[config.mk]
export PLATFORM = asap7
export DESIGN_NAME = reservation_station
export DESIGN_NICKNAME = d
export VERILOG_FILES = /design/src/rtl/tomasulo_pkg.sv /design/src/rtl/rs_entry.sv /design/src/rtl/reservation_station.sv
export SDC_FILE = /design/constraint.sdc
export NUM_CORES = 1
export LEC_CHECK = 0
export BUFFER_PORTS_ARGS = -buffer_cell BUFx2_ASAP7_75t_R
export CORE_UTILIZATION = 59
export CORNER = TC
export CTS_BUF_LIST = BUFx4_ASAP7_75t_R BUFx8_ASAP7_75t_R
export CTS_CLUSTER_DIAMETER = 50
export DETAILED_ROUTE_END_ITERATION = 8
export GPL_ROUTABILITY_DRIVEN = 0
export PLACE_DENSITY = 0.8
export SKIP_LAST_GASP = 1
export SLEW_MARGIN = 10
export SYNTH_ARGS = -nofsm -noshare
export SYNTH_HDL_FRONTEND = slang
export SYNTH_SLANG_ARGS = --single-unit
[constraint.sdc]
# times in ps, capacitances in fF
create_clock -name clk -period 890 [get_ports clk]
set_input_delay 89 -clock clk [delete_from_list [all_inputs] [get_ports clk]]
set_output_delay 89 -clock clk [all_outputs]
set_load 2 [all_outputs]
[src/rtl/tomasulo_pkg.sv]
// Shared types and widths for the Tomasulo core: tag/data/op widths,
// the "operand value is valid" tag marker and the reservation-entry state encoding.
package tomasulo_pkg;
    localparam int TAG_W  = 5;
    localparam int DATA_W = 32;
    localparam int OP_W   = 5;

    localparam logic [TAG_W-1:0] INVALID_TAG = 5'b11111;

    typedef enum logic [1:0] {
        FREE,
        WAIT,
        READY,
        EXEC
    } entry_state_t;
endpackage

[src/rtl/rs_entry.sv]
// One reservation-station slot: lifecycle FSM, operand capture with CDB snoop and issue bypass.
// Optional RS_OLDEST_FIRST_EN adds a saturating age counter used by the top for oldest-first dispatch.
//
// state | meaning
// FREE  | slot unused, may be allocated
// WAIT  | at least one operand still waiting on a CDB tag
// READY | both operands valid, candidate for dispatch
// EXEC  | in/through the dispatch register, held until own tag seen on CDB
module rs_entry
    import tomasulo_pkg::*;
(
    input  logic              clk,
    input  logic              rst,
`ifdef RS_OLDEST_FIRST_EN
    output logic [2:0]        age,
`endif
    input  logic [TAG_W-1:0]  my_tag,
    input  logic              alloc,
    input  logic [OP_W-1:0]   iss_op,
    input  logic [DATA_W-1:0] iss_val_1,
    input  logic [DATA_W-1:0] iss_val_2,
    input  logic [TAG_W-1:0]  iss_tag_1,
    input  logic [TAG_W-1:0]  iss_tag_2,
    input  logic              select,
    input  logic              cdb_valid,
    input  logic [TAG_W-1:0]  cdb_tag,
    input  logic [DATA_W-1:0] cdb_val,
    output entry_state_t      state,
    output logic [OP_W-1:0]   op,
    output logic [DATA_W-1:0] val_1,
    output logic [DATA_W-1:0] val_2
);
    logic [TAG_W-1:0]  tag_1, tag_2;
    logic [TAG_W-1:0]  nxt_tag_1, nxt_tag_2;
    logic [DATA_W-1:0] nxt_val_1, nxt_val_2;
    logic              cdb_live, operands_ready;

    assign cdb_live = cdb_valid && (cdb_tag != INVALID_TAG);

    // The same compare serves both issue bypass (fresh source fields) and WAIT capture.
    always_comb begin
        nxt_tag_1 = alloc ? iss_tag_1 : tag_1;
        nxt_val_1 = alloc ? iss_val_1 : val_1;
        nxt_tag_2 = alloc ? iss_tag_2 : tag_2;
        nxt_val_2 = alloc ? iss_val_2 : val_2;
        if (cdb_live && (nxt_tag_1 == cdb_tag)) begin
            nxt_tag_1 = INVALID_TAG;
            nxt_val_1 = cdb_val;
        end
        if (cdb_live && (nxt_tag_2 == cdb_tag)) begin
            nxt_tag_2 = INVALID_TAG;
            nxt_val_2 = cdb_val;
        end
        operands_ready = (nxt_tag_1 == INVALID_TAG) && (nxt_tag_2 == INVALID_TAG);
    end

    always_ff @(posedge clk) begin
        if (rst) begin
            state <= FREE;
            op    <= '0;
            tag_1 <= INVALID_TAG;
            tag_2 <= INVALID_TAG;
            val_1 <= '0;
            val_2 <= '0;
        end else begin
            case (state)
                FREE: if (alloc) begin
                    op    <= iss_op;
                    tag_1 <= nxt_tag_1;
                    tag_2 <= nxt_tag_2;
                    val_1 <= nxt_val_1;
                    val_2 <= nxt_val_2;
                    state <= operands_ready ? READY : WAIT;
                end
                WAIT: begin
                    tag_1 <= nxt_tag_1;
                    tag_2 <= nxt_tag_2;
                    val_1 <= nxt_val_1;
                    val_2 <= nxt_val_2;
                    if (operands_ready) state <= READY;
                end
                READY: if (select) state <= EXEC;
                EXEC: if (cdb_live && (cdb_tag == my_tag)) state <= FREE;
                default: state <= FREE;
            endcase
        end
    end

`ifdef RS_OLDEST_FIRST_EN
    always_ff @(posedge clk) begin
        if (rst) begin
            age <= '0;
        end else if (state == FREE) begin
            age <= '0;
        end else if (age != 3'd7) begin
            age <= age + 3'd1;
        end
    end
`endif
endmodule

[src/rtl/reservation_station.sv]
// Reservation station top: lowest-free allocation, ready select, dispatch register and occupancy.
// Define RS_OLDEST_FIRST_EN for oldest-first dispatch; otherwise lowest-index READY entry wins.
module reservation_station
    import tomasulo_pkg::*;
#(
    parameter int NUM_ENTRIES = 4,
    parameter int TAG_BASE    = 0
)(
    input  logic              clk,
    input  logic              rst,
    input  logic              in_issue_valid,
    input  logic [OP_W-1:0]   in_issue_op,
    input  logic [DATA_W-1:0] in_issue_val_1,
    input  logic [DATA_W-1:0] in_issue_val_2,
    input  logic [TAG_W-1:0]  in_issue_tag_1,
    input  logic [TAG_W-1:0]  in_issue_tag_2,
    output logic              out_issue_ready,
    output logic              out_alloc_valid,
    output logic [TAG_W-1:0]  out_alloc_tag,
    input  logic              in_cdb_valid,
    input  logic [TAG_W-1:0]  in_cdb_tag,
    input  logic [DATA_W-1:0] in_cdb_val,
    output logic              out_disp_valid,
    output logic [OP_W-1:0]   out_disp_op,
    output logic [DATA_W-1:0] out_disp_val_1,
    output logic [DATA_W-1:0] out_disp_val_2,
    output logic [TAG_W-1:0]  out_disp_tag,
    input  logic              in_disp_ready,
    output logic [3:0]        out_count
);
    localparam int IDX_W = $clog2(NUM_ENTRIES);

    entry_state_t      ent_state [NUM_ENTRIES];
    logic [OP_W-1:0]   ent_op    [NUM_ENTRIES];
    logic [DATA_W-1:0] ent_val_1 [NUM_ENTRIES];
    logic [DATA_W-1:0] ent_val_2 [NUM_ENTRIES];
`ifdef RS_OLDEST_FIRST_EN
    logic [2:0]        ent_age   [NUM_ENTRIES];
    logic [2:0]        sel_age;
`endif

    logic             free_found, ready_found, accept, disp_load;
    logic [IDX_W-1:0] alloc_idx, sel_idx;
    logic [3:0]       occ_count;

    // Descending scan so the lowest FREE index is the last one written.
    always_comb begin
        free_found = 1'b0;
        alloc_idx  = '0;
        occ_count  = '0;
        for (int i = NUM_ENTRIES - 1; i >= 0; i--) begin
            if (ent_state[i] == FREE) begin
                free_found = 1'b1;
                alloc_idx  = IDX_W'(i);
            end else begin
                occ_count = occ_count + 4'd1;
            end
        end
    end

    always_comb begin
        ready_found = 1'b0;
        sel_idx     = '0;
`ifdef RS_OLDEST_FIRST_EN
        sel_age = '0;
        for (int i = 0; i < NUM_ENTRIES; i++) begin
            if ((ent_state[i] == READY) && (!ready_found || (ent_age[i] > sel_age))) begin
                ready_found = 1'b1;
                sel_idx     = IDX_W'(i);
                sel_age     = ent_age[i];
            end
        end
`else
        for (int i = NUM_ENTRIES - 1; i >= 0; i--) begin
            if (ent_state[i] == READY) begin
                ready_found = 1'b1;
                sel_idx     = IDX_W'(i);
            end
        end
`endif
    end

    assign out_issue_ready = free_found;
    assign out_count       = occ_count;
    assign accept          = in_issue_valid && free_found;
    assign disp_load       = ready_found && (!out_disp_valid || in_disp_ready);

    for (genvar i = 0; i < NUM_ENTRIES; i++) begin : g_entry
        rs_entry u_entry (
            .clk       (clk),
            .rst       (rst),
`ifdef RS_OLDEST_FIRST_EN
            .age       (ent_age[i]),
`endif
            .my_tag    (TAG_W'(TAG_BASE + i)),
            .alloc     (accept && (alloc_idx == IDX_W'(i))),
            .iss_op    (in_issue_op),
            .iss_val_1 (in_issue_val_1),
            .iss_val_2 (in_issue_val_2),
            .iss_tag_1 (in_issue_tag_1),
            .iss_tag_2 (in_issue_tag_2),
            .select    (disp_load && (sel_idx == IDX_W'(i))),
            .cdb_valid (in_cdb_valid),
            .cdb_tag   (in_cdb_tag),
            .cdb_val   (in_cdb_val),
            .state     (ent_state[i]),
            .op        (ent_op[i]),
            .val_1     (ent_val_1[i]),
            .val_2     (ent_val_2[i])
        );
    end

    always_ff @(posedge clk) begin
        if (rst) begin
            out_alloc_valid <= 1'b0;
            out_alloc_tag   <= INVALID_TAG;
            out_disp_valid  <= 1'b0;
            out_disp_op     <= '0;
            out_disp_val_1  <= '0;
            out_disp_val_2  <= '0;
            out_disp_tag    <= '0;
        end else begin
            out_alloc_valid <= accept;
            if (accept) out_alloc_tag <= TAG_W'(TAG_BASE) + TAG_W'(alloc_idx);
            if (disp_load) begin
                out_disp_valid <= 1'b1;
                out_disp_op    <= ent_op[sel_idx];
                out_disp_val_1 <= ent_val_1[sel_idx];
                out_disp_val_2 <= ent_val_2[sel_idx];
                out_disp_tag   <= TAG_W'(TAG_BASE) + TAG_W'(sel_idx);
            end else if (in_disp_ready) begin
                out_disp_valid <= 1'b0;
            end
        end
    end
endmodule

[asap7_excerpts/config.mk]
# From asap7/config.mk (excerpt)
# A value set with ?= is a default, which the design's own settings replace.
export DONT_USE_CELLS          = *x1p*_ASAP7* *xp*_ASAP7*
export DONT_USE_CELLS          += SDF* ICG*
export IO_PLACER_H             ?= M4
export IO_PLACER_V             ?= M5
export PLACE_DENSITY ?= 0.60
export MIN_ROUTING_LAYER       ?= M2
export MIN_CLK_ROUTING_LAYER   ?= M4
export MAX_ROUTING_LAYER       ?= M7
[asap7_excerpts/tech.lef]
# From asap7/lef/asap7_tech_1x_201209.lef (excerpt)
LAYER M2
  TYPE ROUTING ;
  DIRECTION HORIZONTAL ;
  WIDTH 0.018 ;
  PITCH 0.045 0.036 ;
END M2
LAYER M3
  TYPE ROUTING ;
  DIRECTION VERTICAL ;
  PITCH 0.036 ;
  WIDTH 0.018 ;
END M3
LAYER M4
  TYPE ROUTING ;
  DIRECTION HORIZONTAL ;
  PITCH 0.048 ;
  WIDTH 0.024 ;
END M4
LAYER M5
  TYPE ROUTING ;
  DIRECTION VERTICAL ;
  PITCH 0.048 ;
  WIDTH 0.024 ;
END M5
LAYER M6
  TYPE ROUTING ;
  DIRECTION HORIZONTAL ;
  PITCH 0.064 ;
  WIDTH 0.032 ;
END M6
LAYER M7
  TYPE ROUTING ;
  DIRECTION VERTICAL ;
  PITCH 0.064 ;
  WIDTH 0.032 ;
  TYPE ROUTING ;
  DIRECTION VERTICAL ;
END M7
# From asap7/lef/asap7sc7p5t_28_R_1x_220121a.lef (excerpt)
SITE asap7sc7p5t
  CLASS CORE ;
  SIZE 0.054 BY 0.270 ;
END asap7sc7p5t
[asap7_excerpts/setRC.tcl]
# From asap7/setRC.tcl (excerpt)
# Resistance in kohm and capacitance in fF, per um of wire. Final timing uses extracted values instead.
set_layer_rc -layer M2 -resistance 4.62311E-02 -capacitance 1.84542E-01
set_layer_rc -layer M3 -resistance 3.63251E-02 -capacitance 1.53955E-01
set_layer_rc -layer M4 -resistance 2.03083E-02 -capacitance 1.89434E-01
set_layer_rc -layer M5 -resistance 1.93005E-02 -capacitance 1.71593E-01
set_layer_rc -layer M6 -resistance 1.18619E-02 -capacitance 1.76146E-01
set_layer_rc -layer M7 -resistance 1.25311E-02 -capacitance 1.47030E-01
set_wire_rc -signal -resistance 3.23151E-02 -capacitance 1.73323E-01
set_wire_rc -clock -resistance 5.13971E-02 -capacitance 1.44549E-01
[asap7_excerpts/cells.lib]
/* An excerpt, not the whole library; the values are those that the flow read. It holds, for a
   selection of cell families, the type with the most total area after synthesis of the first run.
   It also covers part of the worst setup path after layout of the first run. Some of that path's
   arcs have their delay table, with only the index points near the path's slews and loads. Of an
   arc's conditions, only those that set its delay on the path are kept. Further tables are
   examples, with their first few index points only. Units and nominal conditions, the same in each
   file, are given once. Everything else is left out. */
/* asap7/lib/NLDM/asap7sc7p5t_AO_RVT_TT_nldm_211120.lib.gz */
library (asap7sc7p5t_AO_RVT_TT_nldm_211120) {
  delay_model : table_lookup;
  capacitive_load_unit (1,ff);
  leakage_power_unit : "1pW";
  time_unit : "1ps";
  voltage_unit : "1V";
  nom_temperature : 25;
  nom_voltage : 0.7;
  operating_conditions (PVT_0P7V_25C) {
    process : 1;
    temperature : 25;
    voltage : 0.7;
  }
  lu_table_template (delay_template_7x7_x1) {
    variable_1 : input_net_transition;
    variable_2 : total_output_net_capacitance;
  }
  cell (AO21x1_ASAP7_75t_R) {
    area : 0.08748;
    leakage_power () {
      value : 121.333;
    }
    pin (Y) {
      direction : output;
      function : "(A1 * A2) + (B)";
      max_capacitance : 46.08;
    }
    pin (A1) {
      direction : input;
      capacitance : 0.556025;
      rise_capacitance : 0.556025;
      fall_capacitance : 0.547479;
    }
    pin (A2) {
      direction : input;
      capacitance : 0.57002;
      rise_capacitance : 0.57002;
      fall_capacitance : 0.56961;
    }
    pin (B) {
      direction : input;
      capacitance : 0.570737;
      rise_capacitance : 0.56451;
      fall_capacitance : 0.570737;
    }
  }
  cell (AO21x2_ASAP7_75t_R) {
    area : 0.10206;
    pin (Y) {
      direction : output;
      function : "(A1 * A2) + (B)";
      max_capacitance : 92.16;
      timing () {
        related_pin : "A2";
        timing_sense : positive_unate;
        timing_type : combinational;
        cell_fall (delay_template_7x7_x1) {
          index_1 ("80, 160");
          index_2 ("1.44, 2.88, 5.76");
          values ( \
            "42.598, 46.2892, 52.2381", \
            "54.65, 58.6022, 64.8778" \
          );
        }
      }
    }
    pin (A1) {
      direction : input;
      capacitance : 0.556339;
      rise_capacitance : 0.556339;
      fall_capacitance : 0.548766;
    }
    pin (A2) {
      direction : input;
      capacitance : 0.5718;
      rise_capacitance : 0.5718;
      fall_capacitance : 0.571398;
    }
    pin (B) {
      direction : input;
      capacitance : 0.572446;
      rise_capacitance : 0.565206;
      fall_capacitance : 0.572446;
    }
  }
}
/* asap7/lib/NLDM/asap7sc7p5t_INVBUF_RVT_TT_nldm_220122.lib.gz */
library (asap7sc7p5t_INVBUF_RVT_TT_nldm_211120) {
  lu_table_template (delay_template_7x7_x1) {
    variable_1 : input_net_transition;
    variable_2 : total_output_net_capacitance;
  }
  cell (BUFx6f_ASAP7_75t_R) {
    area : 0.1458;
    pin (Y) {
      direction : output;
      function : "A";
      max_capacitance : 184.32;
      timing () {
        related_pin : "A";
        timing_sense : positive_unate;
        timing_type : combinational;
        cell_fall (delay_template_7x7_x1) {
          index_1 ("10, 20");
          index_2 ("46.08, 92.16, 184.32");
          values ( \
            "43.2495, 68.5685, 119.083", \
            "46.7578, 72.028, 122.543" \
          );
        }
      }
    }
    pin (A) {
      direction : input;
      capacitance : 1.20287;
      rise_capacitance : 1.20169;
      fall_capacitance : 1.20287;
    }
  }
}
/* asap7/lib/NLDM/asap7sc7p5t_OA_RVT_TT_nldm_211120.lib.gz */
library (asap7sc7p5t_OA_RVT_TT_nldm_211120) {
  lu_table_template (delay_template_7x7_x1) {
    variable_1 : input_net_transition;
    variable_2 : total_output_net_capacitance;
  }
  cell (OA211x2_ASAP7_75t_R) {
    area : 0.11664;
    leakage_power () {
      value : 158.446;
    }
    pin (Y) {
      direction : output;
      function : "(A1 * B * C) + (A2 * B * C)";
      max_capacitance : 92.16;
      timing () {
        related_pin : "B";
        timing_sense : positive_unate;
        timing_type : combinational;
        when : "(A1 * !A2 * C)";
        cell_rise (delay_template_7x7_x1) {
          index_1 ("20, 40, 80, 160");
          index_2 ("1.44, 2.88");
          values ( \
            "30.5514, 34.6914", \
            "35.2752, 39.3389", \
            "41.9264, 46.1961", \
            "51.2386, 55.7007" \
          );
        }
      }
    }
    pin (A1) {
      direction : input;
      capacitance : 0.488092;
      rise_capacitance : 0.483123;
      fall_capacitance : 0.488092;
    }
    pin (A2) {
      direction : input;
      capacitance : 0.516908;
      rise_capacitance : 0.516651;
      fall_capacitance : 0.516908;
    }
    pin (B) {
      direction : input;
      capacitance : 0.393812;
      rise_capacitance : 0.393812;
      fall_capacitance : 0.387549;
    }
    pin (C) {
      direction : input;
      capacitance : 0.404454;
      rise_capacitance : 0.404454;
      fall_capacitance : 0.395856;
    }
  }
}
/* asap7/lib/NLDM/asap7sc7p5t_SEQ_RVT_TT_nldm_220123.lib */
library (asap7sc7p5t_SEQ_RVT_TT_nldm_220123) {
  power_lut_template (passive_power_template_7x1) {
    variable_1 : input_transition_time;
  }
  cell (DFFHQNx1_ASAP7_75t_R) {
    area : 0.2916;
    leakage_power () {
      value : 229.737;
    }
    pin (QN) {
      direction : output;
      function : "IQN";
      max_capacitance : 46.08;
    }
    pin (CLK) {
      direction : input;
      capacitance : 0.474736;
      rise_capacitance : 0.474467;
      fall_capacitance : 0.474736;
      internal_power () {
        when : "(!D * !QN)";
        fall_power (passive_power_template_7x1) {
          index_1 ("5, 10");
          values ( \
            "0.573837, 0.570405" \
          );
        }
      }
    }
    pin (D) {
      direction : input;
      capacitance : 0.558822;
      rise_capacitance : 0.558822;
      fall_capacitance : 0.555706;
    }
    ff (IQN,IQNN) {
      clocked_on : "CLK";
      next_state : "!D";
    }
  }
}
/* asap7/lib/NLDM/asap7sc7p5t_SIMPLE_RVT_TT_nldm_211120.lib.gz */
library (asap7sc7p5t_SIMPLE_RVT_TT_nldm_211120) {
  lu_table_template (delay_template_7x7_x1) {
    variable_1 : input_net_transition;
    variable_2 : total_output_net_capacitance;
  }
  cell (AND2x4_ASAP7_75t_R) {
    area : 0.1458;
    pin (Y) {
      direction : output;
      function : "(A * B)";
      max_capacitance : 184.32;
      timing () {
        related_pin : "B";
        timing_sense : positive_unate;
        timing_type : combinational;
        cell_rise (delay_template_7x7_x1) {
          index_1 ("80, 160, 320");
          index_2 ("5.76, 11.52, 23.04, 46.08");
          values ( \
            "38.4717, 44.768, 56.6828, 79.77", \
            "47.1337, 53.5716, 65.3114, 88.4222", \
            "57.8262, 64.5998, 76.3532, 99.2799" \
          );
        }
      }
    }
    pin (A) {
      direction : input;
      capacitance : 1.02282;
      rise_capacitance : 1.02282;
      fall_capacitance : 1.00014;
    }
    pin (B) {
      direction : input;
      capacitance : 0.986417;
      rise_capacitance : 0.98545;
      fall_capacitance : 0.986417;
    }
  }
  cell (NAND2x1_ASAP7_75t_R) {
    area : 0.08748;
    leakage_power () {
      value : 91.2355;
    }
    pin (Y) {
      direction : output;
      function : "(!A) + (!B)";
      max_capacitance : 46.08;
      timing () {
        related_pin : "B";
        timing_sense : negative_unate;
        timing_type : combinational;
        cell_rise (delay_template_7x7_x1) {
          index_1 ("160, 320");
          index_2 ("0.72, 1.44");
          values ( \
            "33.4962, 42.2914", \
            "47.5216, 58.9688" \
          );
        }
      }
    }
    pin (A) {
      direction : input;
      capacitance : 0.990183;
      rise_capacitance : 0.990183;
      fall_capacitance : 0.953971;
    }
    pin (B) {
      direction : input;
      capacitance : 0.990331;
      rise_capacitance : 0.988843;
      fall_capacitance : 0.990331;
    }
  }
}
* Word-level counts from Yosys, hierarchy flattened
Cells that the tools add are included.
** Operators by class
- Add/subtract/negate cells :: 3
- $lt $le $gt $ge :: 1
- Equality and inequality tests :: 54
- Multiplexer cells :: 119
- Reductions and logical operators :: 53
- Bitwise logic cells :: 1
** Operator list (count)
- 32-bit 2-to-1 mux :: 28
- 32-bit case mux with 2 select lines :: 8
- 5-bit 2-to-1 mux :: 26
- 32-bit binary-select mux with 2-bit select :: 2
- 5-bit case mux with 2 select lines :: 8
- 2-bit 2-to-1 mux :: 28
- 5-bit equality test :: 8
- 5-bit equality test, second input constant :: 8
- 2-bit by 1-bit != test with 1-bit output, second input constant :: 16
- 2-bit case mux with 4 select lines :: 4
- 1-bit logical AND :: 27
- 2-bit equality test, second input constant :: 12
- 2-bit AND reduction :: 8
- 4-bit AND reduction :: 4
- 4-bit by 1-bit adder with 4-bit output, second input constant :: 3
- 2-bit by 1-bit equality test with 1-bit output, second input constant :: 6
- 2-bit zero test :: 6
- 4-bit 2-to-1 mux :: 3
- 1-bit 2-to-1 mux :: 11
- 5-bit binary-select mux with 2-bit select :: 1
- 5-bit by 2-bit equality test with 1-bit output, second input constant :: 2
- 2-bit nonzero test :: 5
- 5-bit by 1-bit equality test with 1-bit output, second input constant :: 1
- 5-bit zero test :: 1
- 5 further kinds :: 5
** Word-level totals
- Bits in registers :: 402
- Input bits :: 121

* Depth between registers and ports, before layout
Gate-level depths: netlist of the first run.
- Depth after elaboration :: 16
- Depth in mapped cells :: 13
- Gate-level depth less buffers :: 9

* Modules after synthesis
From an unflattened synthesis of the first run, not the netlist that was laid out.
** Second synthesis, totals
- Cell total of the unflattened synthesis :: 3001
- Area, all modules :: 355.533 um^2
** By module, submodules not included
- rs_entry :: times used 4, cells an instance 611, area an instance 70.975 um^2
- reservation_station :: times used 1, cells an instance 557, area an instance 71.632 um^2

* Least setup slack after synthesis of the first run
No wires, ideal clock.
- Path type :: input to register
- Start point :: input port in_issue_valid
- End point :: register g_entry[0].u_entry.val_1[10]
- Path buffers :: 4
- Setup slack :: 442.6 ps
- Required time :: 869.9 ps
- Setup time :: 20.1 ps
- Arrival :: 427.3 ps
- Stages :: 11
- Cells stage by stage :: BUFx2 NAND3x1 BUFx3 AO21x1 XNOR2x2 AND4x1 NAND3x1 AO21x1 BUFx2 BUFx2 OA211x2
** On the way
- Word-level cells in the longest chain between the ends :: 8
- Elaborated cells between the ends (all ways) :: 11
** RTL lines
- from (decl) :: RTL line reservation_station.sv:11 : input logic in_issue_valid,
- 1-bit logical AND (*) :: RTL line reservation_station.sv:85 : assign accept = in_issue_valid && free_found;
- 1-bit logical AND (*) :: RTL line reservation_station.sv:96 : .alloc (accept && (alloc_idx == IDX_W'(i))),
- 5-bit 2-to-1 mux :: RTL line rs_entry.sv:42 : nxt_tag_1 = alloc ? iss_tag_1 : tag_1;
- 5-bit equality test :: RTL line rs_entry.sv:46 : if (cdb_live && (nxt_tag_1 == cdb_tag)) begin
- 1-bit logical AND :: RTL line rs_entry.sv:46
- 32-bit 2-to-1 mux :: RTL line rs_entry.sv:46
- 32-bit 2-to-1 mux :: RTL line rs_entry.sv:67 : FREE: if (alloc) begin
- 32-bit case mux with 2 select lines :: RTL line rs_entry.sv:66 : case (state)
- to (signal assigned) :: RTL line rs_entry.sv:71 : val_1 <= nxt_val_1;
- to (signal assigned) :: RTL line rs_entry.sv:78 : val_1 <= nxt_val_1;
- to (decl) :: RTL line rs_entry.sv:30 : output logic [DATA_W-1:0] val_1,
Every way passes the cells marked *; elsewhere a longest branch is shown, timed or not. The select of a mux whose other input is x is not followed.
A chain may end at the register's enable or synchronous reset.

* Worst setup path after layout of the first run
- Start point :: register g_entry[1].u_entry.state[1]
- End point :: register g_entry[1].u_entry.val_2[17]
** On the way
- Word-level cells in the longest chain between the ends :: 11
- Elaborated cells between the ends (all ways) :: 19
** RTL lines
- from (decl) :: RTL line rs_entry.sv:28 : output entry_state_t state,
- from (signal assigned) :: RTL line rs_entry.sv:73 : state <= operands_ready ? READY : WAIT;
- 2-bit zero test :: RTL line rs_entry.sv:66, reservation_station.sv:52
- 2-bit 2-to-1 mux or 1-bit 2-to-1 mux (tied branches) (2 in series) :: RTL line reservation_station.sv:52 : if (ent_state[i] == FREE) begin
- 2-bit by 1-bit equality test with 1-bit output or 1-bit logical AND (tied branches) :: RTL line reservation_station.sv:96, reservation_station.sv:85
- 1-bit logical AND :: RTL line reservation_station.sv:96
- 5-bit 2-to-1 mux :: RTL line rs_entry.sv:44 : nxt_tag_2 = alloc ? iss_tag_2 : tag_2;
- 5-bit equality test :: RTL line rs_entry.sv:50 : if (cdb_live && (nxt_tag_2 == cdb_tag)) begin
- 1-bit logical AND :: RTL line rs_entry.sv:50
- 32-bit 2-to-1 mux :: RTL line rs_entry.sv:50
- 32-bit 2-to-1 mux :: RTL line rs_entry.sv:67
- 32-bit case mux with 2 select lines :: RTL line rs_entry.sv:66
- to (signal assigned) :: RTL line rs_entry.sv:72 : val_2 <= nxt_val_2;
- to (signal assigned) :: RTL line rs_entry.sv:79 : val_2 <= nxt_val_2;
- to (decl) :: RTL line rs_entry.sv:31 : output logic [DATA_W-1:0] val_2
Parallel ways exist; a longest one is shown, timed or not. The select of a mux whose other input is x is not followed.

* The excerpt's cells in the synthesized netlist of the first run
** Cells by type
- DFFHQNx1 :: count 400, area of all instances 116.640 um^2
- OA211x2 :: count 365, area of all instances 42.574 um^2
- AO21x1 :: count 407, area of all instances 35.604 um^2
- NAND2x1 :: count 403, area of all instances 35.254 um^2
- BUFx6f :: count 11, area of all instances 1.604 um^2
- AND2x4 :: count 3, area of all instances 0.437 um^2
- other types (38) :: count 1322, area of all instances 123.463 um^2
- total :: count 2911, area of all instances 355.577 um^2

* Worst setup path after layout of the first run, arc by arc
With extracted wires. A load is pins plus wire; the timer also models wire resistance, so a delay can differ from the table's value at that load.
** Start of the path
- Path type :: register to register
- Launch clock arrival :: 89.5 ps
** Arc by arc
- DFFHQNx1 :: arc CLK to QN, edges rise to rise, input wire delay 0.0 ps, slew at the input 15.0 ps, fanout 11, load capacitance 9.68 fF, arc delay 91.9 ps, output arrival 181.4 ps
- AND2x4 :: arc B to Y, edges rise to rise, input wire delay 0.4 ps, slew at the input 97.8 ps, fanout 16, load capacitance 13.33 fF, arc delay 47.9 ps, output arrival 229.6 ps
- INVx2 :: arc A to Y, edges rise to fall, input wire delay 2.0 ps, slew at the input 37.6 ps, fanout 23, load capacitance 18.25 fF, arc delay 43.1 ps, output arrival 274.8 ps
- OR3x1 :: arc B to Y, edges fall to fall, input wire delay 1.8 ps, slew at the input 71.4 ps, fanout 18, load capacitance 16.94 fF, arc delay 95.5 ps, output arrival 372.1 ps
- AOI21x1 :: arc A2 to Y, edges fall to rise, input wire delay 1.9 ps, slew at the input 129.4 ps, fanout 3, load capacitance 2.80 fF, arc delay 41.5 ps, output arrival 415.5 ps
- XNOR2x2 :: arc B to Y, edges rise to fall, input wire delay 0.3 ps, slew at the input 49.8 ps, fanout 1, load capacitance 0.59 fF, arc delay 41.4 ps, output arrival 457.2 ps
- OR5x1 :: arc D to Y, edges fall to fall, input wire delay 0.0 ps, slew at the input 9.8 ps, fanout 18, load capacitance 16.46 fF, arc delay 100.6 ps, output arrival 557.8 ps
- AO21x2 :: arc A2 to Y, edges fall to fall, input wire delay 2.2 ps, slew at the input 133.7 ps, fanout 1, load capacitance 1.23 fF, arc delay 50.1 ps, output arrival 610.1 ps
- BUFx6f :: arc A to Y, edges fall to fall, input wire delay 0.0 ps, slew at the input 14.4 ps, fanout 68, load capacitance 63.49 fF, arc delay 25.7 ps, output arrival 635.8 ps
- NAND2x1 :: arc B to Y, edges fall to rise, input wire delay 74.6 ps, slew at the input 236.6 ps, fanout 1, load capacitance 0.76 fF, arc delay 40.7 ps, output arrival 751.1 ps
- OA211x2 :: arc B to Y, edges rise to rise, input wire delay 0.1 ps, slew at the input 44.0 ps, fanout 1, load capacitance 0.65 fF, arc delay 33.7 ps, output arrival 784.9 ps
** End of the path
- Arrival :: 784.9 ps
- Required time :: 965.0 ps
- Setup slack :: 180.1 ps

==> results of run 1 <==
## synthesized netlist by cell type, types with 4 or more instances
cell	count
AND2x2	203
AND3x1	15
AND4x1	24
AND5x1	17
AO211x2	4
AO21x1	407
AO221x1	5
AO22x1	5
AO32x1	15
AOI211x1	64
AOI21x1	79
BUFx2	276
BUFx3	25
BUFx4f	6
BUFx6f	11
DFFHQNx1	400
INVx1	195
NAND2x1	403
NAND3x1	5
NOR2x1	14
OA211x2	365
OA21x2	153
OAI21x1	87
OR2x2	22
OR3x1	27
OR4x1	17
OR5x1	10
XNOR2x2	31
## cell type report
| class | instances | area (µm²) |
|---|---|---|
| inverter | 198 | 8.79 |
| tap | 180 | 5.25 |
| multi-input combinational | 1991 | 205 |
| clock inverter | 7 | 0.437 |
| clock buffer | 79 | 12.9 |
| tie | 4 | 0.175 |
| sequential | 400 | 117 |
| fill | 3027 | 227 |
| timing repair buffer | 244 | 19.3 |
## state kept, by name, indices dropped and copies added (netlist names)
register,cells
g_entry.u_entry.tag_1,20
out_disp_val_2,32
out_disp_valid,1
out_alloc_valid,1
out_disp_tag,2
g_entry.u_entry.tag_2,20
out_disp_val_1,32
g_entry.u_entry.op,20
out_disp_op,5
g_entry.u_entry.val_1,128
g_entry.u_entry.state,8
out_alloc_tag,3
g_entry.u_entry.val_2,128
## power groups by stage
| stage | sequential, µW | combinational (µW) | clock, µW |
|---|---|---|---|
| after detailed placement | 713 | 545 | 0 |
| after CTS | 697 | 547 | 473 |
| after global placement | 713 | 540 | 0 |
| final | 696 | 554 | 474 |
| after floorplan | 706 | 462 | 0 |
| after global routing | 700 | 576 | 492 |
## cells by family after synthesis
group           share of synthesized area (%)
other cells                            0.0123
fa+ha+maj                              0.0574
compound gates                           36.5
xor+xnor                                 1.55
flops                                    32.8
simple gates                             19.5
buf+inv                                  9.60
## stage by stage
step | utilization, % | cells
finish | 61.8 | 3103
global route | 61.8 | 3103
detailed placement | 59.5 | 3016
floorplan | - | 2914
global placement | 59.5 | 3016
CTS | 61.8 | 3102
## final timing paths
path / start / endpoint / slack (ps) / cells after the start
hold reg to reg: g_entry[2].u_entry.state[1] / g_entry[2].u_entry.state[1] / 67 / 1
setup / recovery: g_entry[1].u_entry.state[1] / g_entry[1].u_entry.val_2[17] / 180 / 10
setup reg to reg: g_entry[1].u_entry.state[1] / g_entry[1].u_entry.val_2[17] / 180 / 10
hold / removal: in_issue_op[4] / g_entry[3].u_entry.op[4] / 37 / 2
## layer usage
metal  track usage, %  vias to the layer above
M3               30.2                     2461
M2               33.9                    14800
M1                  -                    10100
M5               4.28                       10
M7             0.0873                        -
M6             0.0531                        8
M4               4.49                      319
==> results_dict.tcl, run 1 <==
set metrics [dict create \
    yosysUniqueCellTypes 44 \
    final_hold_viol_count 0 \
    initial_core_util_pct 59.7 \
    skew_ps 6.55 \
    p_switching_uw 539 \
    grt_first_pass_wirelength_mm 13.6 \
    viasPerCell 8.92 \
    seqPwrFrac_pct 40.4 \
    crit_fanout 68 \
    detail_route.wl_per_cell_um 2.90 \
    ir_drop_v 0.00134 \
    tns_ps 0 \
    ctsLongestPathBuffers 3 \
    timing.hold.ws_ps 36.9 \
    switching_share_pct 31.2 \
    power_density_mw_per_mm2 4680 \
    first_global_vias 24900 \
    power_uw 1720 \
    pwr-share-comb_pct 32.1 \
    maxSlewHeadroom_pct 14.8 \
    synth.avg_cell_area_um2 0.122 \
    dr_wl_m3_mm 4.31 \
    period_needed_ps 710 \
    core_um2 596 \
    path_buf_inv 2 \
    drtAntennaViolNets 0 \
    synth.top_cells.by_area "DFFHQNx1 33%, OA211x2 12%, AO21x1 10%" \
    cts_root_buf "BUFx8" \
    rows 90 \
    finalCritPeriodShare_pct 79.8 \
    ios 207 \
    cp_top_family "simple AND/OR/NAND/NOR gates" \
    slowest_stage "OR5x1" \
    drc 0 \
    worst_ep_arrival_time_ps 785 \
    setup_viol 0 \
    io_buffer_count 202 \
    netlist.area_leader.share_pct 32.8 \
    final_nets 3010 \
    die_w_um 26.5 \
    clock-sinks 400 \
    dpl_worst_slack_ps 185 \
    cts_tree "done" \
    status "finished, final reports clean" \
    grt_use_total_pct 15.0 \
    insertedDiodeCount 0 \
    cts.clk_slew.worst_paths_ps 15 \
    synth_warnings 1 \
    hold_class "primary input to flop" \
    dp_hpwl_mm 5.58 \
    highest_layer "M7" \
    first_pass_iters 4 \
    vias 27700 \
    drt-total-wl_mm 9.01 \
    design_area_um2 368 \
    post-cts-setup-buffers 0 \
    cts_buffers 49 \
    critical_path_class "flop to flop" \
    final_max_slew_viol_count 0 \
    synth_area_um2 356 \
    wl_m4_mm 1.40 \
    die-area_um2 705 \
    postSynthCellCount 2911 \
    final_common_cell "NAND2x1" \
    fmax_ghz 1.41 \
    drtIter0Drc 712 \
    seq_area_frac_synth_pct 32.8 \
    cp_cell_sequence "AND2x4, INVx2, OR3x1, AOI21x1, XNOR2x2, OR5x1, AO21x2, BUFx6f, NAND2x1, OA211x2" \
    worst_pin_slew_ps 273 \
    cp-end-kind "flop" \
    drive_above_1_share_pct 38.7 \
    synth_ff_type "DFFHQNx1" \
    start_kind "flop" \
    placed_cell_area_um2 355 \
    grt_setup_unrepaired "no" \
    crit_path_max_incr_delay_ps 101 \
    die_h_um 26.5 \
    ctsResizeCount 0 \
    hold_buffers 0 \
    cp.required_ps 965 \
    grt_overflow 0 \
    m2_length_mm 2.91 \
    drv_cap 0 \
    layout_common_cells "403 x NAND2x1, 400 x DFFHQNx1, 399 x AO21x1" \
    internal-power_uw 1190 \
    grt_start_max_net_pins 206 \
    setup_slack_ps 180 \
    yosys.area.top_type "DFFHQNx1" \
    htreeDepth 2 \
    synth_seq_cells 400 \
    syn_to_final_growth_pct 3.58 \
    leakage_uw 0.349 \
    clock_latency_ps 89 \
    async_reset_ff_share_pct 0 \
    clock_power_share_pct 27.5 \
]
Power figures use the tool's default switching activity.
==> run 2, diff against run 1 <==
CORE_UTILIZATION = 56   (was 59)
clock period = 600 ps   (was 890 ps; I/O delays follow)
==> results_dict.tcl, run 2 (synthesized netlist as in run 1, its figures left out) <==
set metrics [dict create \
    hold_buffers 0 \
    tns_ps 0 \
    die_w_um 27.2 \
    cts_root_buf "BUFx8" \
    viasPerCell 8.76 \
    io_buffer_count 202 \
    detail_route.wl_per_cell_um 2.80 \
    post-cts-setup-buffers 0 \
    vias 27800 \
    grt_overflow 0 \
    drtAntennaViolNets 0 \
    drtIter0Drc 757 \
    rows 93 \
    grt_use_total_pct 14.1 \
    htreeDepth 2 \
    ctsResizeCount 0 \
    startpoint "g_entry[2].u_entry.state[1]" \
    status "finished, final reports clean" \
    ir_drop_v 0.00204 \
    clock_latency_ps 90 \
    ios 207 \
    final_hold_viol_count 0 \
    start_kind "flop" \
    grt_use_m3_pct 29.1 \
    drc 0 \
    cts_tree "done" \
    cp_top_family "simple AND/OR/NAND/NOR gates" \
    final_max_slew_viol_count 0 \
    worst_pin_slew_ps 273 \
    final_nets 3029 \
    die_h_um 27.2 \
    cp-end-kind "flop" \
    dp_hpwl_mm 5.71 \
    first_global_vias 25000 \
    power_uw 2570 \
    drive_above_1_share_pct 39.1 \
    drt-total-wl_mm 8.91 \
    hold_class "primary input to flop" \
    initial_core_util_pct 56.3 \
    multi_input_area_um2 205 \
    r2r_start "g_entry[2].u_entry.state[1]" \
    worst_ep_arrival_time_ps 640 \
    skew_ps 6.38 \
    slowest_stage "OR4x2" \
    period_needed_ps 565 \
    path_buf_inv 2 \
    m4_usage_pct 3.51 \
    nFillCells 3156 \
    hp-start "in_issue_op[4]" \
    critical_path_class "flop to flop" \
    final-seq-area_um2 117 \
    grt_first_pass_wirelength_mm 13.5 \
    clock-sinks 400 \
    crit_fanout 64 \
    final_common_cell "NAND2x1" \
    grt_start_max_net_pins 124 \
    cts.clk_slew.worst_paths_ps 15 \
    core_um2 632 \
    insertedDiodeCount 0 \
    leakage_uw 0.352 \
    layout_common_cells "403 x NAND2x1, 400 x DFFHQNx1, 399 x AO21x1" \
    fmax_ghz 1.77 \
    finalCritPeriodShare_pct 94.2 \
    grt_setup_unrepaired "no" \
    first_pass_iters 4 \
    power_density_mw_per_mm2 6920 \
    setup_viol 0 \
    cts_buffers 50 \
    cp_cell_sequence "AND2x4, INVx4, OR4x2, AO21x1, XNOR2x2, OR5x1, AO21x2, BUFx10, NAND2x1, OA211x2" \
    die-area_um2 740 \
    maxSlewHeadroom_pct 14.6 \
    m2_usage_pct 32.4 \
    ctsLongestPathBuffers 3 \
    drv_cap 0 \
    crit_path_max_incr_delay_ps 95 \
    top_regs "g_entry.u_entry.val_1: 128 flops, g_entry.u_entry.val_2: 128 flops" \
    busiest_layer "M2" \
    cp.required_ps 674 \
    syn_to_final_growth_pct 4.58 \
]
==> run 2: cell count changes in the layout (fill, tap and decap cells not counted), sizes merged <==
cell,previous run,this run
BUF,323,345
INV,205,204
==> run 2: layout make-up <==
type | count | area share [%]
Multi-Input combinational cell | 1991 | 55.1
Sequential cell | 400 | 31.4
Timing Repair Buffer | 262 | 5.64
Clock buffer | 83 | 3.53
Inverter | 198 | 2.36
Tap cell | 233 | 1.83
Clock inverter | 6 | 0.129
Tie cell | 4 | 0.0470
==> run 2: metrics by stage <==
step | setup WS (ps) | hold slack, ps | utilization [%] | instances | cell area, µm²
after detailed placement | 51.0 | 64.9 | 56.7 | 3088 | 358
after floorplan | 159 | 62.0 | - | 2914 | 356
final | 34.7 | 7.91 | 58.9 | 3177 | 372
after CTS | 48.7 | 3.56 | 58.9 | 3177 | 372
after global placement | 57.2 | 63.6 | 56.7 | 3088 | 358
after global routing | 24.5 | 2.13 | 58.9 | 3177 | 372
==> run 2: path summary, 6_finish.rpt <==
| path | end | slack (ps) | cells past startpoint |
|---|---|---|---|
| setup / recovery | g_entry[2].u_entry.val_1[11] | 35 | 10 |
| hold / removal | g_entry[1].u_entry.op[4] | 8 | 2 |
| setup reg to reg | g_entry[2].u_entry.val_1[11] | 35 | 10 |
| hold reg to reg | g_entry[1].u_entry.tag_1[0] | 66 | 2 |
==> run 2: layer usage <==
| metal | wire length, µm | up-vias |
|---|---|---|
| M1 | - | 10100 |
| M2 | 2930 | 15100 |
| M3 | 4370 | 2345 |
| M4 | 1260 | 299 |
| M5 | 349 | 2 |
| M6 | 0 | 0 |
| M7 | 0 | - |
==> run 2: worst register-to-register path, delay by kind of cell (launching register included) <==
family | cells | stage delay (ps)
AO/OA/AOI/OAI | 3 | 124
AND/OR/NAND/NOR | 4 | 271
flip-flops | 1 | 71
XOR/XNOR | 1 | 29
buffers and inverters | 2 | 56
==> run 2: power by group <==
group,switching [µW],internal [µW]
registers,68.3,961
logic,438,392
clock network,295,418
